--- src/rtl/noc_output_arbiter_pkg.sv ---
// rtl/noc_output_arbiter_pkg.sv - shared NoC parameters and arbiter state encoding
package noc_output_arbiter_pkg;

    localparam int NOC_DATA_WIDTH = 32;
    localparam int NOC_NUM_IN     = 5;

    typedef enum logic {
        ST_IDLE   = 1'b0,
        ST_LOCKED = 1'b1
    } arb_state_e;

endpackage

--- src/rtl/noc_rr_picker.sv ---
// rtl/noc_rr_picker.sv - combinational round-robin picker starting at rr_ptr
module noc_rr_picker #(
    parameter int NUM_IN = 5,
    parameter int IDX_W  = $clog2(NUM_IN)
) (
    input  logic [NUM_IN-1:0] elig,
    input  logic [IDX_W-1:0]  rr_ptr,
    output logic [IDX_W-1:0]  winner,
    output logic              any_valid
);

    // Scan from the farthest offset back to rr_ptr so the closest eligible index wins.
    always_comb begin
        winner    = '0;
        any_valid = 1'b0;
        for (int k = NUM_IN - 1; k >= 0; k--) begin
            int idx;
            idx = int'(rr_ptr) + k;
            if (idx >= NUM_IN) begin
                idx = idx - NUM_IN;
            end
            if (elig[idx]) begin
                winner    = IDX_W'(idx);
                any_valid = 1'b1;
            end
        end
    end

endmodule

--- src/rtl/noc_output_arbiter.sv ---
// rtl/noc_output_arbiter.sv - wormhole round-robin output-port arbiter for one link
module noc_output_arbiter
    import noc_output_arbiter_pkg::*;
#(
    parameter int NUM_IN     = NOC_NUM_IN,
    parameter int DATA_WIDTH = NOC_DATA_WIDTH,
    parameter int IDX_W      = $clog2(NUM_IN)
) (
    input  logic                         noc_clk,
    input  logic                         noc_rst_n,
    input  logic [NUM_IN-1:0]            req_valid,
    output logic [NUM_IN-1:0]            req_ready,
    input  logic [NUM_IN*DATA_WIDTH-1:0] req_flit,
    input  logic [NUM_IN-1:0]            req_is_header,
    input  logic [NUM_IN-1:0]            req_is_tail,
    output logic                         sender_valid,
    input  logic                         sender_ready,
    output logic [DATA_WIDTH-1:0]        sender_flit,
    output logic                         sender_is_header,
    output logic                         sender_is_tail,
    output logic [IDX_W-1:0]             grant_id,
    output logic                         busy,
    output logic [15:0]                  pkt_count,
    output logic                         err_orphan
);

    arb_state_e       state_q, state_d;
    logic [IDX_W-1:0] rr_ptr_q, rr_ptr_d;
    logic [IDX_W-1:0] grant_id_q, grant_id_d;
    logic [15:0]      pkt_count_q, pkt_count_d;
    logic             err_orphan_q, err_orphan_d;

    logic [NUM_IN-1:0]     elig;
    logic [IDX_W-1:0]      winner;
    logic                  any_valid;
    logic [IDX_W-1:0]      sel_idx;
    logic                  sel_active;
    logic                  sel_valid;
    logic                  sel_header;
    logic                  sel_tail;
    logic [DATA_WIDTH-1:0] sel_flit;
    logic                  xfer;

    function automatic logic [IDX_W-1:0] next_idx(input logic [IDX_W-1:0] idx);
        if (idx == IDX_W'(NUM_IN - 1)) begin
            return '0;
        end
        return idx + IDX_W'(1);
    endfunction

    assign elig = req_valid & req_is_header;

    noc_rr_picker #(
        .NUM_IN (NUM_IN),
        .IDX_W  (IDX_W)
    ) u_picker (
        .elig      (elig),
        .rr_ptr    (rr_ptr_q),
        .winner    (winner),
        .any_valid (any_valid)
    );

    // Source selection: arbitration winner while idle, the locked owner otherwise.
    always_comb begin
        sel_idx    = grant_id_q;
        sel_active = 1'b1;
        if (state_q == ST_IDLE) begin
            sel_idx    = winner;
            sel_active = any_valid;
        end
    end

    // Mux the selected requester's flit and sideband flags.
    always_comb begin
        sel_valid  = 1'b0;
        sel_header = 1'b0;
        sel_tail   = 1'b0;
        sel_flit   = '0;
        for (int i = 0; i < NUM_IN; i++) begin
            if (IDX_W'(i) == sel_idx) begin
                sel_valid  = req_valid[i];
                sel_header = req_is_header[i];
                sel_tail   = req_is_tail[i];
                sel_flit   = req_flit[i*DATA_WIDTH +: DATA_WIDTH];
            end
        end
    end

    // Link-facing outputs; everything combinational is held low while in reset.
    always_comb begin
        sender_valid     = 1'b0;
        sender_flit      = '0;
        sender_is_header = 1'b0;
        sender_is_tail   = 1'b0;
        req_ready        = '0;
        if (noc_rst_n && sel_active) begin
            sender_valid     = sel_valid;
            sender_flit      = sel_flit;
            sender_is_header = sel_header;
            sender_is_tail   = sel_tail;
            for (int i = 0; i < NUM_IN; i++) begin
                if (IDX_W'(i) == sel_idx) begin
                    req_ready[i] = sender_ready;
                end
            end
        end
    end

    assign xfer = sender_valid && sender_ready;

    // Next-state: lock on a multi-flit header, release and advance the pointer on tail.
    always_comb begin
        state_d      = state_q;
        rr_ptr_d     = rr_ptr_q;
        grant_id_d   = grant_id_q;
        pkt_count_d  = pkt_count_q;
        err_orphan_d = err_orphan_q;
        case (state_q)
            ST_IDLE: begin
                if (|(req_valid & ~req_is_header)) begin
                    err_orphan_d = 1'b1;
                end
                if (xfer) begin
                    grant_id_d = winner;
                    if (sel_tail) begin
                        rr_ptr_d    = next_idx(winner);
                        pkt_count_d = pkt_count_q + 16'd1;
                    end else begin
                        state_d = ST_LOCKED;
                    end
                end
            end
            ST_LOCKED: begin
                if (xfer && sel_tail) begin
                    state_d     = ST_IDLE;
                    rr_ptr_d    = next_idx(grant_id_q);
                    pkt_count_d = pkt_count_q + 16'd1;
                end
            end
            default: begin
                state_d = ST_IDLE;
            end
        endcase
    end

    // State registers with asynchronous reset.
    always_ff @(posedge noc_clk or negedge noc_rst_n) begin
        if (!noc_rst_n) begin
            state_q      <= ST_IDLE;
            rr_ptr_q     <= '0;
            grant_id_q   <= '0;
            pkt_count_q  <= '0;
            err_orphan_q <= 1'b0;
        end else begin
            state_q      <= state_d;
            rr_ptr_q     <= rr_ptr_d;
            grant_id_q   <= grant_id_d;
            pkt_count_q  <= pkt_count_d;
            err_orphan_q <= err_orphan_d;
        end
    end

    assign grant_id   = grant_id_q;
    assign busy       = (state_q == ST_LOCKED);
    assign pkt_count  = pkt_count_q;
    assign err_orphan = err_orphan_q;

endmodule

--- config.mk ---
export PLATFORM = asap7
export DESIGN_NAME = noc_output_arbiter
export DESIGN_NICKNAME = d
export VERILOG_FILES = /design/src/rtl/noc_output_arbiter_pkg.sv /design/src/rtl/noc_rr_picker.sv /design/src/rtl/noc_output_arbiter.sv
export SDC_FILE = /design/constraint.sdc
export NUM_CORES = 1
export LEC_CHECK = 0
export BUFFER_PORTS_ARGS = -buffer_cell BUFx2_ASAP7_75t_R
export CAP_MARGIN = 20
export CORE_AREA = 0.8 0.8 10.4 13
export CORNER = BC
export CTS_CLUSTER_DIAMETER = 8
export CTS_CLUSTER_SIZE = 24
export DETAILED_ROUTE_END_ITERATION = 6
export DIE_AREA = 0 0 11.2 13.8
export PLACE_DENSITY = 0.8
export RECOVER_POWER = 25
export SLEW_MARGIN = 20
export SYNTH_ARGS = -nofsm -noshare
export SYNTH_HDL_FRONTEND = slang
export SYNTH_SLANG_ARGS = --single-unit
--- constraint.sdc ---
# times in ps, capacitances in fF
create_clock -name noc_clk -period 988 [get_ports noc_clk]
set_input_delay 197.6 -clock noc_clk [delete_from_list [all_inputs] [get_ports noc_clk]]
set_output_delay 197.6 -clock noc_clk [all_outputs]
set_load 0.5 [all_outputs]
# Word-level counts from Yosys, hierarchy flattened
# Cells that the tools add are included.
# op_classes
add_sub_neg	12
n_lt_le_gt_ge	10
eq_ne	9
mux	85
bitwise	4
reduce_logical	8
# op_table
operator	n
$mux W32	11
$lt A32 B5 Y1 const B	5
$ge A32 B4 Y1 const B	4
$sub A32 B4 Y32 const B	4
$mux W1	49
$mux W16	3
$mux W3	13
$pmux W16 S2	1
$add A16 B1 Y16 const B	1
$bmux W1 S3	5
$and A5 B5 Y5	2
$add A3 B2 Y4 const B	2
$add A3 B1 Y3 const B	2
$eq A2 B3 Y1 const A	2
$eq A3 B3 Y1 const B	2
$pmux W3 S2	1
$mux W5	1
$not A5 Y5	1
$reduce_or A5 Y1	1
$add A3 B1 Y4 const B	1
$add A3 B3 Y4 const B	1
$ne A2 B2 Y1 const B	2
$reduce_and A2 Y1	2
$sub A3 B3 Y4 const B	1
other kinds (9)	11
# totals
ff_bits	24
output_inout_bits	61
wordCells	133

# Longest topological paths before layout
# Gate-level depths: netlist of the first run.
# logic_depth
ltp_word	26
depth_mapped	16
depth_no_buf	12

# Cells and area by module
# From an unflattened synthesis of the first run, not the netlist that was laid out.
# hier_totals
hier_cells	473
hier_area_um2	55.010
# modules_own_cells
module	instances	cells_each	area_per_inst_um2
noc_output_arbiter	1	378	45.344
noc_rr_picker	1	95	9.667

# Least setup slack after synthesis of the first run
# OpenSTA, ideal clock, no wires.
# synth_path
path_type	input port to output port
startpoint	in req_valid[2]
endpoint	out sender_flit[0]
arrival_ps	452.2
t_required_ps	790.4
slack_ps	338.2
cell_stages	11
path_buffers	1
path_cell_list	AND2x2 > OA211x2 > OR5x1 > AO32x1 > OR2x2 > AO221x1 > AND3x1 > OR2x2 > BUFx2 > AO222x2 > OA21x2
# synth_between
elab_chain_cells	17
word_cells_on_any_way	40
cone_classes	eq/ne (4); mux (33); bitwise (1); reduce/logical (2)
# synth_rtl
item	line	rtl
from (decl)	noc_output_arbiter.sv:11	input logic [NUM_IN-1:0] req_valid,
$and A5 B5 Y5 (*)	noc_output_arbiter.sv:51	assign elig = req_valid & req_is_header;
$bmux W1 S3	noc_rr_picker.sv:22	if (elig[idx]) begin
$mux W1 (implied by the code) (2 in a row)	noc_rr_picker.sv:22	
$mux W3 (5 in a row)	noc_rr_picker.sv:22	
$mux W3	noc_output_arbiter.sv:67	if (state_q == ST_IDLE) begin
$logic_not A3 Y1	noc_output_arbiter.sv:80	if (IDX_W'(i) == sel_idx) begin
$mux W32 (5 in a row)	noc_output_arbiter.sv:80	
$mux W32 (*)	noc_output_arbiter.sv:96	if (noc_rst_n && sel_active) begin
to (decl)	noc_output_arbiter.sv:18	output logic [DATA_WIDTH-1:0] sender_flit,
# Mark *: on every way between the ends. The rest lies on a longest branch, timed or not. The select of a mux whose other input is x is not followed.

# Worst setup path in the final report of the first run
# layout_path
startpoint	in req_is_header[2]
endpoint	out sender_valid
# layout_between
elab_chain_cells	17
word_cells_on_any_way	40
cone_classes	eq/ne (4); mux (33); bitwise (1); reduce/logical (2)
# layout_rtl
item	line	rtl
from (decl)	noc_output_arbiter.sv:14	input logic [NUM_IN-1:0] req_is_header,
$and A5 B5 Y5 (*)	noc_output_arbiter.sv:51	
$bmux W1 S3	noc_rr_picker.sv:22	
$mux W1 (implied by the code) (2 in a row)	noc_rr_picker.sv:22	
$mux W3 (5 in a row)	noc_rr_picker.sv:22	
$mux W3	noc_output_arbiter.sv:67	
$logic_not A3 Y1	noc_output_arbiter.sv:80	
$mux W1 (5 in a row)	noc_output_arbiter.sv:80	
$mux W1 (*)	noc_output_arbiter.sv:96	
to (decl)	noc_output_arbiter.sv:16	output logic sender_valid,
# Marks and branches as above.

==> results of run 1 <==
-- final timing paths --
check                                       from       endpoint  slack (ps)  depth (start not counted)
worst max register to register       rr_ptr_q[1]  pkt_count[10]         440                         12
worst max-delay path            req_is_header[2]   sender_valid         241                         12
worst min register to register      pkt_count[2]   pkt_count[2]          44                          1
min in group asynchronous              noc_rst_n   pkt_count[3]         167                          1
worst min-delay path                pkt_count[2]   pkt_count[2]          44                          1
max in group asynchronous              noc_rst_n    grant_id[2]         804                          1
-- cells in the final DEF (no fill, tap or decap), types with 2 or more instances in the layout --
cell and n:
AND2x2 26, AND3x1 18, AND4x1 8, AND5x1 4, AO21x1 7, AO221x1 5
AO222x2 34, AO22x1 36, AO31x2 4, AO32x1 3, AOI211x1 2, AOI21x1 4
AOI221x1 2, BUFx2 238, BUFx4 3, DFFASRHQNx1 24, INVx1 31, INVx4 2
NAND2x1 13, NAND3x1 2, NAND3x2 2, NOR2x1 4, NOR3x1 3, OA211x2 11
OA21x2 50, OA22x2 2, OAI21x1 2, OAI22x1 2, OR2x2 6, OR3x1 17
OR4x1 7, OR5x1 2, TIEHIx1 24, XNOR2x1 2, XNOR2x2 16, XOR2x2 2
-- final cells by class --
class	count	area, µm²
Sequential cell	24	9.10
Inverter	34	1.59
Multi-Input combinational cell	305	37.3
Timing Repair Buffer	239	17.6
Fill cell	640	46.7
Tie cell	24	1.05
Tap cell	90	2.62
Clock buffer	3	0.306
-- layer usage --
metal / track usage, % / share of wire (%) / vias up
M6: 0 / 0 / 0
M3: 25.9 / 46 / 581
M2: 27.0 / 30 / 2820
M5: 3.60 / 5.0 / 0
M4: 5.47 / 19 / 125
M7: 0 / 0 / -
M1: - / - / 2001
-- flip-flops by register name, summed over array words and instances (netlist names) --
register / cells
grant_id: 3
pkt_count: 16
busy: 1
err_orphan: 1
rr_ptr_q: 3
-- power groups by stage --
| stage | combinational, mW | sequential, mW | clock, mW |
|---|---|---|---|
| finish | 0.569 | 0.0922 | 0.0180 |
| global route | 0.588 | 0.0935 | 0.0188 |
| CTS | 0.564 | 0.0916 | 0.0181 |
| detailed placement | 0.562 | 0.0926 | 0 |
| global placement | 0.559 | 0.0922 | 0 |
| floorplan | 0.477 | 0.0720 | 0 |
-- kinds of logic (layout without fill, tap and decap cells) --
kind of cell | Yosys count | in the layout | synth area share [%]
buffers and inverters | 65 | 276 | 8.54
other | 1 | 24 | 0.0862
XOR/XNOR | 20 | 20 | 6.38
AND/OR/NAND/NOR | 116 | 116 | 22.6
AO/OA/AOI/OAI | 168 | 168 | 44.2
flip-flops | 24 | 24 | 17.9
adder cells (fa/ha/maj) | 1 | 1 | 0.259
==> out/metrics.yaml, run 1 <==
max_freq_mhz: 1340
dp.cells: 716
cts.sinks: 24
grt_max_degree: 37
drc: 0
synth_most_common_cell: "OA21x2"
swShare_pct: 44.2
grt_pass1_vias: 5079
synth-seq-cells: 24
synth_cell_type_count: 48
cp_slowest_cell: "AO32x1"
p_leak_nw: 41.8
instances_no_fill: 719
drt_iter0_markers: 106
crit_required_ps: 790
h-tree-depth: 1
syn_inst: 395
outcome: "completed"
fin_util_pct: 59.8
ctsLongestPathBuffers: 2
synth.area.top_cells: "DFFASRHQNx1 18%, AO222x2 12%, OA21x2 10%, AO22x1 9.3%, XNOR2x2 5.1%"
dr_wl_m3_um: 801
wl_m2_um: 513
cts_setup_buffers: 0
clkTransAtPathRegs_ps: 19
power_switching_uw: 300
cp_max_fo: 36
die_y_um: 13.8
synthToLayoutAreaGrowth_pct: 37.0
cts_buffers: 3
portBuffers: 238
die_area_um2: 155
slew_viol_final: 0
slew_headroom_pct: 38.6
nets: 809
worstSetupPathType: "input pin to output port"
dp_slack_ps: 242
rows: 45
worst_path_most_repeated_cell: "BUFx2"
gp_congestion: 0.637
async_flop_share_pct: 100
power.internal_uw: 379
place_hpwl_um: 1400
grt_usage_pct: 12.8
fin_ws_ps: 241
die-width_um: 11.2
peakVddDrop_uv: 2620
syn_area_per_cell_um2: 0.128
routed_via_density: 7.69
first_pass_iters: 4
grt_pass1_wl_um: 2580
synth-seq-area-share_pct: 17.9
netlist.top_cell.by_area: "DFFASRHQNx1"
hold_path_class: "register to register"
grt_setup_unrepaired: "no"
clock_latency_ps: 40
cts_tree: "done"
yosys-top-cells-count: "50 x OA21x2, 36 x AO22x1, 34 x AO222x2"
power_density_mw_per_mm2: 9780
combPwrFrac_pct: 83.8
initial_utilization_pct: 43.7
netlist_area_um2: 50.7
wl_per_cell_um: 2.41
hold_ws_ps: 44.1
path_cells: "BUFx2, NAND2x1, MAJx2, OR3x1, NAND3x2, NOR3x1, AO21x1, AO32x1, AO22x1, OR4x1, AND2x2, BUFx2"
p_seq_share_pct: 13.6
p_clk_share_pct: 2.7
drive_gt1_share_pct: 64.5
synth_top_area_share_pct: 17.9
vias: 5527
cts_resized: 0
wl_um: 1740
setup_tns_ps: 0
cts_root_buf: "BUFx4"
tightestPinTransition_ps: 196
skew_ps: 2.51
grt_overflow: 0
hold_viol: 0
min_period_over_period_pct: 75.6
critical_path.top_delay_family: "compound AO/OA/AOI/OAI gates"
worstPathArrival_ps: 550
crit_path_start_kind: "input pin"
critical_path_buf_inv_count: 2
placed_cell_area_um2: 69.2
finalPower_uw: 679
final_antenna_net_count: 0
min_period_ps: 747
antenna-diode-count: 0
ys.flop_type: "DFFASRHQNx1"
coreArea_um2: 116
post-route-cell-area_um2: 69.5
setup_viol: 0
io_pins: 239
yosysWarnings: 1
worstSetupEndpointType: "output port"
crit_path_max_incr_delay_ps: 86
postCtsHoldBufs: 0
maxCapViolations: 0
m4_length_um: 333
No activity file was read; power rests on OpenSTA's default activity.
==> run 2: changes to the inputs <==
Settings changed: ABC_AREA set to 1, CORE_AREA 0.8 0.8 10.4 13 to 0.8 0.8 11.7 14.6, DIE_AREA 0 0 11.2 13.8 to 0 0 12.5 15.4, PLACE_DENSITY 0.8 to 0.75.
Clock period 988 ps to 730 ps, I/O delays scaled along.
==> run 2 against run 1 <==
Compared with the run above:
- clock skew down 0.39 ps
- clock-buffer cell count unchanged
- flip-flop and latch count unchanged
- first-iteration DRC count down 15%
- synthesized cell count up 35%
- critical endpoint is now sender_flit[27]
==> out/metrics.yaml, run 2 <==
drc: 0  # unchanged
portBuffers: 238  # unchanged
die_y_um: 15.4  # +12%
cts_tree: "done"
maxCapViolations: 0  # unchanged
postCtsHoldBufs: 0  # unchanged
grt_setup_unrepaired: "no"
grt_pass1_vias: 5855  # +15%
layout_commonest_cell: "BUFx2"
synth-seq-area-share_pct: 13.9  # -4.0 points
post-route-cell-area_um2: 84.2  # +21%
rows: 51  # +13%
cts.sinks: 24  # unchanged
max_freq_mhz: 1510
cts_buffers: 3  # unchanged
min_period_ps: 663
worstSetupEndpointType: "output port"
initial_utilization_pct: 43.7  # about the same
nets: 951  # +18%
gp_congestion: 0.634  # -0.35%
coreArea_um2: 149  # +29%
grt_max_degree: 42  # +14%
drt_iter0_markers: 90  # -15%
wl_m2_um: 591  # +15%
grt_overflow: 0  # unchanged
syn_area_per_cell_um2: 0.122  # -5.0%
clkTransAtPathRegs_ps: 18  # about the same
die_area_um2: 193  # +25%
wl_per_cell_um: 2.35  # -2.7%
yosysWarnings: 1  # unchanged
worstPathArrival_ps: 517  # -33 ps
hold_viol: 0  # unchanged
crit_path_start_kind: "input pin"
hold_path_class: "register to register"
final_antenna_net_count: 0  # unchanged
cts_resized: 0  # unchanged
largest_reg_flops: 16  # unchanged
grt_usage_pct: 12.4  # -0.37 points
mostFrequentLayoutCells: "238 x BUFx2, 68 x NAND2x1, 64 x AOI21x1"
grt_pass1_wl_um: 3090  # +20%
slew_headroom_pct: 42.6  # +4.0 points
drive_gt1_share_pct: 38.8  # -26 points
die-width_um: 12.5  # +12%
tightestPinTransition_ps: 184  # -12.8 ps
slew_viol_final: 0  # unchanged
io_pins: 239  # unchanged
worstSetupPathType: "input pin to output port"
crit_required_ps: 584  # -206 ps
synth.area.top_cells: "DFFASRHQNx1 14%, AOI21x1 11%, AOI221x1 10%, NAND2x1 9.1%, NAND3x1 7.9%"
async_flop_share_pct: 100  # unchanged
synth_most_common_cell: "NAND2x1"
first_pass_iters: 4  # unchanged
netlist_area_um2: 65.3  # +29%
cp_max_fo: 27  # -25%
antenna-diode-count: 0  # unchanged
dr_wl_m3_um: 1030  # +28%
routed_via_density: 6.97  # -9.4%
placed_cell_area_um2: 83.9  # +21%
setup_viol: 0  # unchanged
cts_root_buf: "BUFx4"
clock_latency_ps: 39  # about the same
ys.flop_type: "DFFASRHQNx1"
skew_ps: 2.12  # -0.392 ps
synthToLayoutAreaGrowth_pct: 28.9
vias: 6082  # +10%
outcome: "completed"
m4_length_um: 345  # +3.6%
place_hpwl_um: 1720  # +22%
min_period_over_period_pct: 90.8
synth_top_area_share_pct: 13.9  # -4.0 points
synth_cell_type_count: 31  # -35%
setup_tns_ps: 0  # unchanged
synth-seq-cells: 24  # unchanged
syn_inst: 535  # +35%
ctsLongestPathBuffers: 2  # unchanged
netlist.top_cell.by_area: "DFFASRHQNx1"
h-tree-depth: 1  # unchanged
yosys-top-cells-count: "68 x NAND2x1, 64 x AOI21x1, 61 x INVx1"
wl_um: 2050  # +18%
cts_setup_buffers: 0  # unchanged
-- run 2: cells by family (layout without fill, tap and decap cells) --
group,after synthesis,in the layout,share of synthesized area (%)
DFF,24,24,13.9
other,1,24,0.0670
xor gates and xnor gates,21,21,5.16
AOI/OAI and AO/OA,186,186,39.0
buffers and inverters,104,317,10.2
and+or+nand+nor,199,199,31.6
-- run 2: path summary, 6_finish.rpt --
path,startpoint,endpoint,slack [ps],depth (start not counted)
worst max-delay path,req_valid[3],sender_flit[27],67,17
worst min-delay path,err_orphan,err_orphan,40,1
worst max register to register,rr_ptr_q[0],busy,193,17
worst min register to register,err_orphan,err_orphan,40,1
max in group asynchronous,noc_rst_n,pkt_count[12],594,1
min in group asynchronous,noc_rst_n,pkt_count[7],117,1
-- run 2: worst max-delay path, cell delays in order --
cell and delay [ps]:
BUFx2 15, NAND2x1 21, INVx1 22, NOR2x1 11
AO21x1 14, NOR2x1 14, NOR2x1 20, INVx2 11
AO21x1 21, INVx1 10, AOI21x1 9, AOI21x1 36
NOR3x2 66, BUFx3 41, AOI22x1 17, AOI21x1 11
BUFx2 17
-- run 2: final cells by class --
class / count / area [µm²]
inverter: 66 / 2.96
clock buffer: 3 / 0.306
tap: 102 / 2.97
fill: 822 / 65.3
timing repair buffer: 248 / 18.3
sequential: 24 / 9.10
multi-input combinational: 406 / 49.5
tie: 24 / 1.05
-- run 2: stage by stage --
step                hold slack, ps  utilization (%)  cells  worst slack, ps
finish                        40.1             56.3    873             67.4
global route                  40.3             56.3    873             54.0
CTS                           39.7             56.3    873             77.4
detailed placement            38.9             56.1    870             78.4
global placement              37.8             56.1    870             84.1
floorplan                     36.0                -    558              149
-- run 2: metal layers --
metal | track usage [%] | vias up | part of all wire (%)
M6 | 0 | 0 | 0
M5 | 2.82 | 2 | 4.3
M2 | 24.6 | 3169 | 29
M7 | 0 | - | 0
M3 | 27.3 | 497 | 50
M1 | - | 2318 | -
M4 | 4.89 | 96 | 17
Power of run 2 is left out: the tool's default activity adds up to more than one toggle a clock period on the data nets, which glitch-free logic cannot reach.
